<file path="config.mk">
export PLATFORM = ihp-sg13g2
export DESIGN_NAME = adder_err_sweeper
export DESIGN_NICKNAME = d
export VERILOG_FILES = /design/src/rtl/adder_err_pkg.sv /design/src/rtl/adder_err_accum.sv /design/src/rtl/adder_err_sweeper.sv
export SDC_FILE = /design/constraint.sdc
export NUM_CORES = 1
export LEC_CHECK = 0
export BUFFER_PORTS_ARGS = -buffer_cell sg13g2_buf_2
export CAP_MARGIN = 10
export CORE_MARGIN = 25
export CORE_UTILIZATION = 54
export CTS_CLUSTER_SIZE = 8
export DETAILED_ROUTE_END_ITERATION = 12
export HOLD_SLACK_MARGIN = 0.08
export PLACE_DENSITY = 0.79
export SLEW_MARGIN = 20
export SYNTH_ARGS = -nofsm -noshare
export SYNTH_HDL_FRONTEND = slang
export SYNTH_SLANG_ARGS = --single-unit
</file>
<file path="constraint.sdc">
create_clock -name clk -period 2.4 [get_ports clk]
set_input_delay 0.12 -clock clk [delete_from_list [all_inputs] [get_ports clk]]
set_output_delay 0.12 -clock clk [all_outputs]
set_load 0.01 [all_outputs]
</file>
<file path="src/rtl/adder_err_pkg.sv">
// Shared types and width rules for the approximate-adder error sweeper.
package adder_err_pkg;

   typedef enum logic [1:0] {
      ST_IDLE  = 2'd0,
      ST_RUN   = 2'd1,
      ST_DRAIN = 2'd2,
      ST_DONE  = 2'd3
   } state_t;

   localparam int W_DEF = 8;
   localparam int CNT_W = 2 * W_DEF;
   localparam int ABS_W = 3 * W_DEF + 1;
   localparam int SGN_W = 3 * W_DEF + 2;

endpackage

</file>
<file path="src/rtl/adder_err_accum.sv">
// Stage 2 of the sweeper: signed error, magnitude, and the running statistics.
module adder_err_accum
   import adder_err_pkg::*;
#(
   parameter int W  = W_DEF,
   parameter int AW = ABS_W,
   parameter int SW = SGN_W
) (
   input  logic          clk,
   input  logic          rst_n,
   input  logic          i_clr,
   input  logic          i_vld,
   input  logic [W:0]    i_sum_p1,
   input  logic [W:0]    i_exact_p1,
   input  logic [W-1:0]  i_a_p1,
   input  logic [W-1:0]  i_b_p1,
   output logic [2*W:0]  o_err_count,
   output logic [AW-1:0] o_sum_abs,
   output logic [SW-1:0] o_sum_sgn,
   output logic [W:0]    o_max_abs,
   output logic [W-1:0]  o_wce_a,
   output logic [W-1:0]  o_wce_b
);

   // |err| never exceeds 2^(W+1)-1, so W+1 bits always hold it.
   function automatic logic [W:0] abs_err(input logic signed [W+1:0] e);
      return (W+1)'(e[W+1] ? -e : e);
   endfunction

   logic signed [W+1:0] w_err;
   logic        [W:0]   w_abs;
   logic        [2*W:0] r_err_count;
   logic        [AW-1:0] r_sum_abs;
   logic signed [SW-1:0] r_sum_sgn;
   logic        [W:0]   r_max_abs;
   logic        [W-1:0] r_wce_a;
   logic        [W-1:0] r_wce_b;

   assign w_err = $signed({1'b0, i_sum_p1}) - $signed({1'b0, i_exact_p1});
   assign w_abs = abs_err(w_err);

   // ---- stage 2: accumulate ----
   always_ff @(posedge clk or negedge rst_n) begin
      if (!rst_n) begin
         r_err_count <= '0;
         r_sum_abs   <= '0;
         r_sum_sgn   <= '0;
         r_max_abs   <= '0;
         r_wce_a     <= '0;
         r_wce_b     <= '0;
      end else if (i_clr) begin
         r_err_count <= '0;
         r_sum_abs   <= '0;
         r_sum_sgn   <= '0;
         r_max_abs   <= '0;
         r_wce_a     <= '0;
         r_wce_b     <= '0;
      end else if (i_vld) begin
         r_err_count <= r_err_count + {{(2*W){1'b0}}, (w_err != '0)};
         r_sum_abs   <= r_sum_abs + AW'(w_abs);
         r_sum_sgn   <= r_sum_sgn + {{(SW-W-2){w_err[W+1]}}, w_err};
         // Strictly greater keeps the earliest pair on ties.
         if (w_abs > r_max_abs) begin
            r_max_abs <= w_abs;
            r_wce_a   <= i_a_p1;
            r_wce_b   <= i_b_p1;
         end
      end
   end

   assign o_err_count = r_err_count;
   assign o_sum_abs   = r_sum_abs;
   assign o_sum_sgn   = r_sum_sgn;
   assign o_max_abs   = r_max_abs;
   assign o_wce_a     = r_wce_a;
   assign o_wce_b     = r_wce_b;

endmodule

</file>
<file path="src/rtl/adder_err_sweeper.sv">
// Exhaustive operand sweep of an external W+W adder, comparing against the exact sum.
module adder_err_sweeper
   import adder_err_pkg::*;
#(
   parameter int W = W_DEF
) (
   input  logic           clk,
   input  logic           rst_n,
   input  logic           start,
   input  logic           abort,
   output logic [W-1:0]   op_a,
   output logic [W-1:0]   op_b,
   input  logic [W:0]     dut_sum,
   output logic           busy,
   output logic           done,
   output logic [2*W:0]   err_count,
   output logic [3*W:0]   sum_abs_err,
   output logic [3*W+1:0] sum_sgn_err,
   output logic [W:0]     max_abs_err,
   output logic [W-1:0]   wce_a,
   output logic [W-1:0]   wce_b
);

   localparam int L_CNT = (W == W_DEF) ? CNT_W : 2 * W;

   state_t           r_state;
   logic [L_CNT-1:0] r_cnt;
   logic             r_busy;
   logic             r_done;
   logic             r_vld_p1;
   logic [W:0]       r_sum_p1;
   logic [W:0]       r_exact_p1;
   logic [W-1:0]     r_a_p1;
   logic [W-1:0]     r_b_p1;
   logic             w_start_ok;
   logic             w_clr;

   assign w_start_ok = start && (r_state == ST_IDLE || r_state == ST_DONE);
   assign w_clr      = abort || w_start_ok;

   // ---- control: FSM and sweep counter (A is the major index) ----
   always_ff @(posedge clk or negedge rst_n) begin
      if (!rst_n) begin
         r_state <= ST_IDLE;
         r_cnt   <= '0;
         r_busy  <= 1'b0;
         r_done  <= 1'b0;
      end else if (abort) begin
         r_state <= ST_IDLE;
         r_cnt   <= '0;
         r_busy  <= 1'b0;
         r_done  <= 1'b0;
      end else begin
         case (r_state)
            ST_IDLE, ST_DONE: begin
               if (start) begin
                  r_state <= ST_RUN;
                  r_cnt   <= '0;
                  r_busy  <= 1'b1;
                  r_done  <= 1'b0;
               end
            end
            ST_RUN: begin
               r_cnt <= r_cnt + 1'b1;
               if (r_cnt == '1) r_state <= ST_DRAIN;
            end
            ST_DRAIN: begin
               r_state <= ST_DONE;
               r_busy  <= 1'b0;
               r_done  <= 1'b1;
            end
            default: r_state <= ST_IDLE;
         endcase
      end
   end

   assign op_a = r_cnt[L_CNT-1:W];
   assign op_b = r_cnt[W-1:0];

   // ---- stage 1: capture returned sum and exact reference ----
   always_ff @(posedge clk or negedge rst_n) begin
      if (!rst_n)     r_vld_p1 <= 1'b0;
      else if (abort) r_vld_p1 <= 1'b0;
      else            r_vld_p1 <= (r_state == ST_RUN);
   end

   always_ff @(posedge clk) begin
      r_sum_p1   <= dut_sum;
      r_exact_p1 <= {1'b0, op_a} + {1'b0, op_b};
      r_a_p1     <= op_a;
      r_b_p1     <= op_b;
   end

   adder_err_accum #(
      .W  (W),
      .AW (3 * W + 1),
      .SW (3 * W + 2)
   ) u_accum (
      .clk         (clk),
      .rst_n       (rst_n),
      .i_clr       (w_clr),
      .i_vld       (r_vld_p1),
      .i_sum_p1    (r_sum_p1),
      .i_exact_p1  (r_exact_p1),
      .i_a_p1      (r_a_p1),
      .i_b_p1      (r_b_p1),
      .o_err_count (err_count),
      .o_sum_abs   (sum_abs_err),
      .o_sum_sgn   (sum_sgn_err),
      .o_max_abs   (max_abs_err),
      .o_wce_a     (wce_a),
      .o_wce_b     (wce_b)
   );

   assign busy = r_busy;
   assign done = r_done;

endmodule

</file>
Word-level counts from Yosys, hierarchy flattened
Cells that the tools add are included.

word-level totals
  output and inout port bits = 111
  input port bits = 13
  register bits after elaboration = 148
  logic and storage cells = 73

cells by class
  reductions and logical operators = 14
  $lt $le $gt $ge = 1
  equal/unequal tests = 6
  mux-type cells = 30
  add/subtract/negate cells = 7

operator list
  kind                                                              number
  26-bit 2-to-1 mux                                                 2
  25-bit 2-to-1 mux                                                 2
  8-bit 2-to-1 mux                                                  6
  9-bit 2-to-1 mux                                                  4
  17-bit 2-to-1 mux                                                 2
  16-bit 2-to-1 mux                                                 2
  16-bit one-hot mux with 2 select lines                            1
  26-bit adder                                                      1
  25-bit by 9-bit adder with 25-bit output                          1
  17-bit by 1-bit adder with 17-bit output                          1
  16-bit by 1-bit adder with 16-bit output (second input constant)  1
  16-bit == test (second input constant)                            1
  10-bit nonzero test                                               1
  9-bit by 9-bit subtractor with 10-bit output                      1
  8-bit by 8-bit adder with 9-bit output                            1
  9-bit greater-than comparator                                     1
  9-bit negator                                                     1
  2-bit AND reduction                                               4
  2-bit 2-to-1 mux                                                  3
  3-bit != test (second input constant)                             2
  2-bit one-hot mux with 3 select lines                             1
  3-bit nonzero test                                                2
  1-bit 2-to-1 mux                                                  5
  2-bit == test (second input constant)                             2
  7 further kinds                                                   10

Depth between registers and ports, before layout
Gate-level depths: netlist of the first run.

  depth in word-level cells = 7
  mapped depth = 20
  depth with buffers taken out = 13

Cells and area by module
Synthesis of the first run repeated with hierarchy kept, for this count alone.

second synthesis, totals
  cell total of the unflattened synthesis = 1002
  area total of the unflattened synthesis = 15995.1 um2

by module, submodules not included
  module             area an instance (um2)  cells each  seq. area each (um2)  times used
  adder_err_accum    11604.4                 779         4556.0                1
  adder_err_sweeper  4390.7                  223         2694.4                1

Worst setup path before layout of the first run
Ideal clock, no wire load.

  kind = flip-flop to flip-flop
  from = reg r_sum_p1[1]
  to = reg u_accum.r_sum_abs[22], in the netlist u_accum.o_sum_abs[22]
  period minus slack after synthesis = 2.438 ns
  library setup time = 0.118 ns
  data arrival time = 2.321 ns
  slack = -0.038 ns
  required time = 2.282 ns
  cell stages (with the launch flop) = 16
  buffers on the path = 2
  cells stage by stage = dfrbpq_1 nand2b_2 a221oi_1 buf_4 or4_1 nand4_1 xnor2_1 nand3_1 a22oi_1 a21oi_1 a221oi_1 nor4_2 nor4_2 buf_8 nand4_1 mux2_1

between the ends
  longest elaborated chain between the ends = 6

RTL lines
  what                                            RTL line                 source
  start, declared                                 adder_err_sweeper.sv:31  logic [W:0] r_sum_p1;
  start signal, assigned                          adder_err_sweeper.sv:88  r_sum_p1 <= dut_sum;
  9-bit by 9-bit subtractor with 10-bit output *  adder_err_accum.sv:39    assign w_err = $signed({1'b0, i_sum_p1}) - $signed({1'b0, i_exact_p1});
  9-bit negator                                   adder_err_accum.sv:27    return (W+1)'(e[W+1] ? -e : e);
  9-bit 2-to-1 mux *                              adder_err_accum.sv:27
  25-bit by 9-bit adder with 25-bit output *      adder_err_accum.sv:60    r_sum_abs <= r_sum_abs + AW'(w_abs);
  25-bit 2-to-1 mux *                             adder_err_accum.sv:58    end else if (i_vld) begin
  25-bit 2-to-1 mux *                             adder_err_accum.sv:51    end else if (i_clr) begin
  end signal, assigned                            adder_err_accum.sv:60
  end, declared                                   adder_err_accum.sv:33    logic [AW-1:0] r_sum_abs;

Every way passes the cells marked *; elsewhere a longest branch is shown, timed or not. The select of a mux whose other input is x is not followed.
A chain may end at the register's enable or synchronous reset.

Worst setup path after layout of the first run
  from = reg r_sum_p1[0]
  to = reg u_accum.r_sum_abs[12], in the netlist u_accum.o_sum_abs[12]

Same word-level chain as after synthesis.

==> impl_metrics.tcl, run 1 <==
set metrics [dict create \
    ys.flop_type "dfrbpq_1" \
    cp-startpoint "r_sum_p1[0]" \
    clk_pin_slew_ns 0.03 \
    status "finished, violations left" \
    hold_viol_final 0 \
    crit_arrival_ns 2.82 \
    most-common-layout-cells "237 x buf_1, 176 x buf_2, 146 x dfrbpq_1, 113 x nor2_1, 95 x o21ai_1" \
    comb_power_share_pct 7.3 \
    final_util_pct 72.07 \
    die_h_um 227.7 \
    max_freq_ghz 0.3883 \
    taps 0 \
    h-tree-depth 5 \
    die_x_um 227.7 \
    seq_power_share_pct 50.2 \
    preCtsSetupSlack_ns -0.3221 \
    grt_pass1_wl_mm 60.47 \
    gp_congestion 0.5402 \
    slew_violations 0 \
    via_per_inst 6.132 \
    dr.first_iter.drc_count 726 \
    cts_tree "done" \
    ys_warn_count 1 \
    syn2layout_area_growth_pct 30.10 \
    place_inst 1445 \
    ioPinCount 124 \
    drc 0 \
    wl_per_cell_um 25.09 \
    syn_area_mm2 0.01706 \
    layout.nets 1579 \
    hpwl_mm 28.98 \
    violations "max-fanout violations, negative setup slack" \
    drv_fanout 1 \
    cp-end-kind "register" \
    start_util_pct 55.40 \
    core_area_mm2 0.03080 \
    cts_root_buf "buf_8" \
    finalCritPeriodShare_pct 107.3 \
    hp-start "dut_sum[5]" \
    cp-start-kind "register" \
    max-cap-violations 0 \
    grt_overflow 0 \
    power.internal_w 0.005581 \
    power_density_mw_per_mm2 305.8 \
    syn_avg_cell_area_um2 15.07 \
    r2r_start "r_sum_p1[0]" \
    setup_viol_count_final 57 \
    p_sw_share_pct 17.76 \
    timing.final.ws_setup_ns -0.1754 \
    grt_pass1_vias 9081 \
    grt_start_max_net_pins 17 \
    antenna_found_initial 0 \
    p_total_w 0.006787 \
    crit_fanout 5 \
    dr.pass1.iters 5 \
    clock-sinks 148 \
    period_minus_slack_ns 2.575 \
    power.share.clock_pct 42.5 \
    layout_commonest_cell "buf_1" \
    antenna_cells 0 \
    drive_above_1_share_pct 19.48 \
    cts.path.max_buffers 3 \
    grt_usage_pct 9.891 \
    worstMarginPinSlew_ns 0.3902 \
    final_cells 1576 \
    hp-class "in -> reg" \
    io_buffers 123 \
    slew_headroom_pct 84.44 \
    cts_buffers 49 \
    wirelength_mm 39.54 \
    ff_latch_area_mm2 0.007254 \
    synth-seq-area-share_pct 42.50 \
    critical_path_class "reg -> reg" \
    synth_cell_types 37 \
    p_leak_nw 703.2 \
    postLayoutCellArea_mm2 0.02220 \
    max-vdd-ir-drop_uv 7673 \
    nFillCells 1361 \
    synth-seq-cells 148 \
    multiInputGateArea_mm2 0.008916 \
    ant_nets 0 \
    clkLatencyLatePin_ns 0.38 \
    power_switching_w 0.001206 \
    synth_cells 1132 \
    fin_skew_ns 0.01557 \
    placed_area_mm2 0.01947 \
    rows 46 \
    die-area_mm2 0.05187 \
    vias 9664 \
    rsz0062_at_grt "yes" \
    cp.required_ns 2.65 \
]
[through the flow]
step / hold slack [ns] / setup TNS (ns)
after floorplan: 0.1522 / 0
after CTS: 0.1911 / -1.922
after detailed placement: 0.2114 / -8.916
final: 0.2171 / -5.235
after global placement: 0.2115 / -4.720
after global routing: 0.1985 / -16.44
[Yosys cell counts (all sizes together), types with 7 or more instances]
| master | instances | area [um2] |
|---|---|---|
| nand2 | 85 | 616.9 |
| nor4 | 19 | 250.4 |
| nor2b | 21 | 194.1 |
| nand4 | 29 | 315.7 |
| and3 | 12 | 152.4 |
| buf | 92 | 899.9 |
| mux2 | 23 | 417.3 |
| dfrbpq | 148 | 7250 |
| inv | 47 | 255.8 |
| a21oi | 64 | 596.9 |
| a221oi | 16 | 232.2 |
| nor2 | 117 | 852.8 |
| nor3 | 35 | 339.3 |
| or4 | 9 | 130.6 |
| nand2b | 23 | 230.4 |
| xnor2 | 61 | 885.4 |
| o21ai | 95 | 861.8 |
| and4 | 8 | 117.9 |
| or2 | 9 | 81.65 |
| nand3 | 73 | 662.3 |
| or3 | 18 | 228.6 |
| a21o | 20 | 254.0 |
| xor2 | 35 | 508.0 |
| a22oi | 22 | 238.7 |
| and2 | 43 | 390.1 |
| nand3b | 7 | 88.91 |
[layout make-up]
| class | instances | area share (%) |
|---|---|---|
| Clock buffer | 49 | 6.777 |
| Clock inverter | 12 | 0.2943 |
| Inverter | 47 | 1.153 |
| Multi-Input combinational cell | 844 | 40.17 |
| Sequential cell | 148 | 32.68 |
| Tie cell | 34 | 1.112 |
| Timing Repair Buffer | 442 | 17.81 |
[state kept, by name (all words and copies together) (netlist names), 9 cells and up]
name and cells:
r_sum_p1 9, u_accum.o_sum_sgn 26, r_cnt 16, r_exact_p1 9, u_accum.o_max_abs 9, u_accum.o_err_count 17
u_accum.o_sum_abs 25
[what timing repair did]
| action | 4_1_cts | 5_1_grt |
|---|---|---|
| setup buffers | 34 | 29 |
| setup endpoints to repair | 64 | 71 |
| pin swaps | 74 | 68 |
| resized for setup | 48 | 47 |
| hold buffers | 13 | 0 |
| hold endpoints to repair | 15 | 0 |
[kinds of logic after synthesis]
| kind of cell | synth area share, % |
|---|---|
| simple gates | 27.27 |
| compound gates | 12.80 |
| flops | 42.50 |
| buf+inv | 6.775 |
| xor+xnor | 8.168 |
| mux | 2.446 |
| other cells | 0.04254 |
[worst paths after layout]
path                                    endpoint  slack (ns)  cells after the start
max                        u_accum.o_sum_abs[12]       -0.18                     18
min                                  r_sum_p1[5]        0.22                      2
max reg2reg                u_accum.o_sum_abs[12]       -0.18                     18
min reg2reg                            r_a_p1[6]        0.25                      0
max in group asynchronous     u_accum.o_wce_b[6]        1.21                      5
min in group asynchronous   u_accum.o_max_abs[7]        0.35                      2
[per-layer routing]
| layer | routed length [um] | part of all wire [%] | track usage (%) |
|---|---|---|---|
| Metal2 | 21400 | 54 | 26.92 |
| Metal4 | 2598 | 6.6 | 0.3475 |
| Metal5 | 0 | 0 | 0 |
| Metal3 | 15540 | 39 | 13.79 |
[critical path: stages (launching register included)]
cell and delay [ns]:
dfrbpq_1 0.17, nand2b_2 0.10, a221oi_1 0.21, buf_2 0.15, buf_1 0.08, nor4_2 0.04
o21ai_1 0.16, a22oi_1 0.13, buf_2 0.11, or3_1 0.17, and2_2 0.11, buf_1 0.08
a22oi_1 0.08, and4_2 0.23, nor4_2 0.06, or3_1 0.22, buf_2 0.12, or3_1 0.15
a21oi_1 0.07
[power by group through the flow]
stage,Clock (W),Sequential (W),Combinational (W)
floorplan,0,0.00343,0.000259
global placement,0,0.00343,0.000411
detailed placement,0,0.00344,0.000422
CTS,0.00290,0.00341,0.000471
global route,0.00302,0.00341,0.000542
finish,0.00288,0.00341,0.000495
Power figures use the tool's default switching activity.
==> inputs of run 2 (changes only) <==
--- a/config.mk
+++ b/config.mk
@@ -5,6 +5,7 @@
 export SDC_FILE = /design/constraint.sdc
 export NUM_CORES = 1
 export LEC_CHECK = 0
+export ABC_CLOCK_PERIOD_IN_PS = 2400
 export BUFFER_PORTS_ARGS = -buffer_cell sg13g2_buf_2
 export CAP_MARGIN = 10
 export CORE_MARGIN = 25
@@ -12,7 +13,7 @@
 export CTS_CLUSTER_SIZE = 8
 export DETAILED_ROUTE_END_ITERATION = 12
 export HOLD_SLACK_MARGIN = 0.08
-export PLACE_DENSITY = 0.79
+export PLACE_DENSITY = 0.89
 export SLEW_MARGIN = 20
 export SYNTH_ARGS = -nofsm -noshare
 export SYNTH_HDL_FRONTEND = slang
==> run 2 against run 1 <==
  * The flow still finishes with violations (max-fanout violations, negative setup slack)
  * Die area is the same
  * Count of clock-buffer cells in the layout stayed put
  * Global-route usage grew 0.25 points
  * Critical path depth down 2
  * Register-to-register slack got worse by 0.03 ns
  * Clock power about the same
  * First-iteration DRC count decreased by 1.2%
  * Wire length up 2.8%
  * Sequential cell count did not move
==> impl_metrics.tcl, run 2 (synthesis results as in run 1) <==
set metrics [dict create \
    status "finished, violations left" \
    violations "max-fanout violations, negative setup slack" \
    io_buffers 123 \
    wl_per_cell_um 26.03 \
    die-area_mm2 0.05187 \
    rows 46 \
    die_h_um 227.7 \
    setup_viol_count_final 66 \
    preCtsSetupSlack_ns -0.1666 \
    crit_chain "nand2b_2, a221oi_1, buf_2, nand3b_1, nand4_1, a22oi_1, buf_2, o21ai_1, and2_2, a22oi_1, and4_2, nor4_2, nor4_2, buf_8, nand4_1, mux2_1" \
    cts_root_buf "buf_8" \
    gp_congestion 0.5328 \
    rsz0062_at_grt "yes" \
    layout.nets 1565 \
    ant_nets 0 \
    crit_fanout 8 \
    cts.path.max_buffers 3 \
    grt_overflow 0 \
    clock-sinks 148 \
    syn2layout_area_growth_pct 30.30 \
    antenna_cells 0 \
    dr.first_iter.drc_count 717 \
    slew_headroom_pct 82.87 \
    hold-worst-slack_ns 0.2103 \
    vias 9825 \
    max-cap-violations 0 \
    layout_commonest_cell "buf_1" \
    taps 0 \
    most-common-layout-cells "232 x buf_1, 162 x buf_2, 143 x dfrbpq_1, 113 x nor2_1, 95 x o21ai_1" \
    drc 0 \
    cp-end-kind "register" \
    grtUsagemetal2_pct 27.57 \
    cp-start-kind "register" \
    grt_pass1_wl_mm 61.93 \
    postLayoutCellArea_mm2 0.02223 \
    rr_endpoint "u_accum.o_sum_abs[22]" \
    slowest_stage "and4_2" \
    r2r_start "r_sum_p1[1]" \
    critPathCapture "u_accum.o_sum_abs[22]" \
    die_x_um 227.7 \
    power_density_mw_per_mm2 306.1 \
    antenna_found_initial 0 \
    drv_fanout 1 \
    gr-usage-metal3_pct 14.15 \
    dr.pass1.iters 4 \
    tns_ns -8.690 \
    cts_tree "done" \
    finalCritPeriodShare_pct 108.4 \
    r2r_setup_slack_ns -0.20 \
    final_util_pct 72.18 \
    hold_viol_final 0 \
    wirelength_mm 40.65 \
    max-vdd-ir-drop_uv 6164 \
    p_leak_nw 719.2 \
    slew_violations 0 \
    placed_area_mm2 0.01930 \
    start_util_pct 55.40 \
    max_freq_ghz 0.3845 \
    slowest_delay_ns 0.24 \
    cp.required_ns 2.66 \
    grt_start_max_net_pins 17 \
    worstMarginPinSlew_ns 0.4294 \
    fin_skew_ns 0.01422 \
    cts_buffers 49 \
    clk_pin_slew_ns 0.03 \
    h-tree-depth 5 \
    period_minus_slack_ns 2.601 \
    drive_above_1_share_pct 19.33 \
    busiest_layer "Metal2" \
    timing.final.ws_setup_ns -0.2009 \
    hpwl_mm 29.40 \
    crit_arrival_ns 2.86 \
    cp-startpoint "r_sum_p1[1]" \
    gr-usage-metal4_pct 0.3475 \
    grt_pass1_vias 9078 \
    grt_usage_pct 10.14 \
    hp-class "in -> reg" \
    core_area_mm2 0.03080 \
    r2r_cells 16 \
    clkLatencyLatePin_ns 0.38 \
    via_per_inst 6.290 \
    critical_path_class "reg -> reg" \
    ioPinCount 124 \
    largest_reg_flops 26 \
]
[run 2: cell count changes in the layout (fill, tap and decap cells not counted), sizes merged]
cell,change
buf,-14
[run 2: what timing repair did]
item / 4_1_cts / 5_1_grt
endpoints found under the hold margin: 17 / 0
endpoints found under the setup margin: 60 / 73
pin swaps: 62 / 79
gates resized for setup: 44 / 62
setup buffers: 44 / 33
hold buffers: 13 / 0
[run 2: final cells by class]
cell class              count  area, um2
tie cells                  34      246.8
clock buffers              49       1504
fillers                  1284       8568
repair buffers            428       3983
inverters                  47      257.6
flip-flops and latches    148       7259
multi-input cells         844       8914
clock inverters            12      65.32
[run 2: metal layers]
layer / vias to the layer above / routed length, um
Metal1: 4846 / -
Metal2: 4441 / 21580
Metal3: 531 / 15870
Metal4: 7 / 3163
Metal5: - / 35
[run 2: worst min path at each step]
stage,from,endpoint,slack (ns),depth (start not counted)
6_report,dut_sum[3],r_sum_p1[3],0.21,2
5_1_grt,dut_sum[5],r_sum_p1[5],0.18,2
4_1_cts,dut_sum[4],r_sum_p1[4],0.20,2
3_5_place_dp,dut_sum[3],r_sum_p1[3],0.21,1
3_3_place_gp,dut_sum[4],r_sum_p1[4],0.21,1
2_1_floorplan,dut_sum[0],r_sum_p1[0],0.15,0
[run 2: worst max-delay path, delay by kind of cell, from the launching register on]
| kind | cells | cell delay, ns |
|---|---|---|
| buf+inv | 3 | 0.42 |
| simple gates | 8 | 1.13 |
| mux | 1 | 0.16 |
| flops | 1 | 0.18 |
| compound gates | 4 | 0.60 |
[run 2: power breakdown]
| part | switching [W] | internal, W | total, W |
|---|---|---|---|
| Combinational | 0.000291 | 0.000216 | 0.000507 |
| Sequential | 0.0000305 | 0.00338 | 0.00341 |
| Clock | 0.000895 | 0.00199 | 0.00289 |
| Total | 0.00122 | 0.00559 | 0.00681 |
[run 2: per-stage QoR]
step	instances	power, W
after floorplan	1165	0.003688
after global routing	1562	0.007009
after detailed placement	1420	0.003852
after global placement	1420	0.003836
after CTS	1536	0.006784
final	1562	0.006805
==> inputs of run 3 (changes only) <==
--- a/config.mk
+++ b/config.mk
@@ -8,6 +8,7 @@
 export ABC_CLOCK_PERIOD_IN_PS = 2400
 export BUFFER_PORTS_ARGS = -buffer_cell sg13g2_buf_2
 export CAP_MARGIN = 10
+export CORE_ASPECT_RATIO = 1.5
 export CORE_MARGIN = 25
 export CORE_UTILIZATION = 54
 export CTS_CLUSTER_SIZE = 8
==> run 3 against run 2 <==
  * The run still ends with max-fanout violations, negative setup slack unresolved
  * Sequential share of layout area up 0.16 points
  * Total power down 0.11%
  * Utilization down 1.1 points
  * Global-route usage up 0.10 points
  * Final cell count up 0.45%
  * Wire length up 4.3%
  * Hold slack better by 0.0069 ns
  * Register-to-register slack worse by 0.10 ns
  * Sequential cell count unchanged
  * Critical path type unchanged
  * Critical endpoint is now u_accum.o_sum_sgn[24]
  * Largest cell class unchanged
  * Highest routed layer unchanged
==> impl_metrics.tcl, run 3 (synthesis results as in run 1) <==
set metrics [dict create \
    path_delay_family "compound AO/OA/AOI/OAI gates" \
    rsz0062_at_grt "yes" \
    hp-start "dut_sum[4]" \
    most-common-layout-cells "240 x buf_1, 166 x buf_2, 143 x dfrbpq_1, 110 x nor2_1, 95 x o21ai_1" \
    comb_power_share_pct 7.2 \
    postLayoutCellArea_mm2 0.02212 \
    p_leak_nw 738.8 \
    taps 0 \
    antenna_found_initial 0 \
    cts_tree "done" \
    core_area_mm2 0.03113 \
    drv_fanout 1 \
    cp-start-kind "register" \
    preCtsSetupSlack_ns -0.2330 \
    cp-startpoint "r_sum_p1[1]" \
    die_h_um 267.7 \
    power.share.clock_pct 42.5 \
    crit_chain "nand2b_2, a221oi_1, buf_2, buf_2, or3_1, and3_1, a21o_1, a221oi_1, a221oi_1, a21o_1, buf_1, nand3_1, a221oi_1, buf_2, nand4_1, buf_1, nand3_1, a21oi_1" \
    violations "max-fanout violations, negative setup slack" \
    crit_arrival_ns 2.95 \
    placed_area_mm2 0.01929 \
    largest_reg_flops 26 \
    seq_power_share_pct 50.2 \
    slew_headroom_pct 85.60 \
    drive_above_1_share_pct 19.25 \
    clkLatencyLatePin_ns 0.37 \
    vias 10190 \
    slowest_stage "a221oi_1" \
    crit_fanout 6 \
    p_sw_share_pct 18.00 \
    antenna_cells 0 \
    hpwl_mm 29.75 \
    cts.path.max_buffers 3 \
    power_density_mw_per_mm2 307.3 \
    layout_commonest_cell "buf_1" \
    ioPinCount 124 \
    h-tree-depth 5 \
    cp.required_ns 2.64 \
    syn2layout_area_growth_pct 29.65 \
    max-vdd-ir-drop_uv 9529 \
    nFillCells 1341 \
    wl_per_cell_um 27.02 \
    via_per_inst 6.493 \
    dr.pass1.iters 5 \
    ant_nets 0 \
    setup_viol_count_final 59 \
    timing.final.ws_setup_ns -0.3032 \
    place_inst 1427 \
    io_buffers 123 \
    status "finished, violations left" \
    layout.nets 1572 \
    fin_skew_ns 0.01034 \
    cts_root_buf "buf_8" \
    cts_buffers 49 \
    max-cap-violations 0 \
    wirelength_mm 42.39 \
    die_x_um 195.1 \
    gp_congestion 0.5136 \
    start_util_pct 54.81 \
    r2r_start "r_sum_p1[1]" \
    power_switching_w 0.001224 \
    grt_pass1_wl_mm 63.70 \
    crit_path_frequent_cell "a221oi_1" \
    critical_path_class "reg -> reg" \
    slowest_delay_ns 0.22 \
    rows 57 \
    grt_usage_pct 10.24 \
    die-area_mm2 0.05224 \
    critPathBufInv 5 \
    final_cells 1569 \
    power.internal_w 0.005573 \
    finalCritPeriodShare_pct 112.6 \
    grt_start_max_net_pins 17 \
    hold_viol_final 0 \
    worstMarginPinSlew_ns 0.3611 \
    clk_pin_slew_ns 0.03 \
    clock-sinks 148 \
    hp-class "in -> reg" \
    dr.first_iter.drc_count 1188 \
    grt_pass1_vias 9210 \
    slew_violations 0 \
    max_freq_ghz 0.3699 \
    grt_overflow 0 \
    drc 0 \
    tns_ns -9.663 \
    period_minus_slack_ns 2.703 \
    cp-end-kind "register" \
]
run 3: cell types whose count changed in the layout (fill, tap and decap cells not counted), moves of 3 or more:
cell,previous run,this run
buf_1,232,240
buf_8,47,42
buf_2,162,166
buf_16,22,19
buf_4,1,4
nor2_1,113,110
nor2_2,4,7
run 3: area by class of cell:
cell class	count	area (um2)	share of cell area [%]
repair buffers	435	3866	17.48
inverters	47	255.8	1.157
clock buffers	49	1504	6.800
multi-input cells	844	8921	40.33
flip-flops and latches	148	7259	32.82
tie cells	34	246.8	1.116
clock inverters	12	65.32	0.2953
run 3: per-stage QoR:
stage	util [%]	total power, W	hold WS, ns
floorplan	-	0.003688	0.1522
CTS	69.76	0.006770	0.1950
global placement	61.96	0.003836	0.2116
finish	71.06	0.006798	0.2172
detailed placement	61.96	0.003849	0.2112
global route	71.06	0.006981	0.1975
run 3: power groups by stage:
stage | sequential, W | clock, W | combinational [W]
finish | 0.00341 | 0.00289 | 0.000492
global route | 0.00342 | 0.00303 | 0.000535
CTS | 0.00341 | 0.00290 | 0.000458
detailed placement | 0.00344 | 0 | 0.000410
global placement | 0.00344 | 0 | 0.000398
floorplan | 0.00343 | 0 | 0.000259
run 3: layer usage:
metal   track usage [%]  wire length, um
Metal5                0               60
Metal2            29.58            22930
Metal3            12.56            14880
Metal4           0.8506             4526
run 3: timing repair:
| action | CTS | global route |
|---|---|---|
| endpoints found under the setup margin | 65 | 72 |
| setup buffers | 48 | 41 |
| hold endpoints to repair | 18 | 0 |
| pin swaps | 69 | 54 |
| hold buffers | 13 | 0 |
| gates resized for setup | 54 | 46 |
run 3: path summary, 6_finish.rpt:
kind / to / cells after the start / slack [ns]
min: r_sum_p1[4] / 2 / 0.22
max in group asynchronous: u_accum.o_wce_b[1] / 5 / 1.28
min reg2reg: r_b_p1[1] / 0 / 0.26
max reg2reg: u_accum.o_sum_sgn[24] / 18 / -0.30
max: u_accum.o_sum_sgn[24] / 18 / -0.30
min in group asynchronous: u_accum.o_sum_sgn[17] / 2 / 0.36
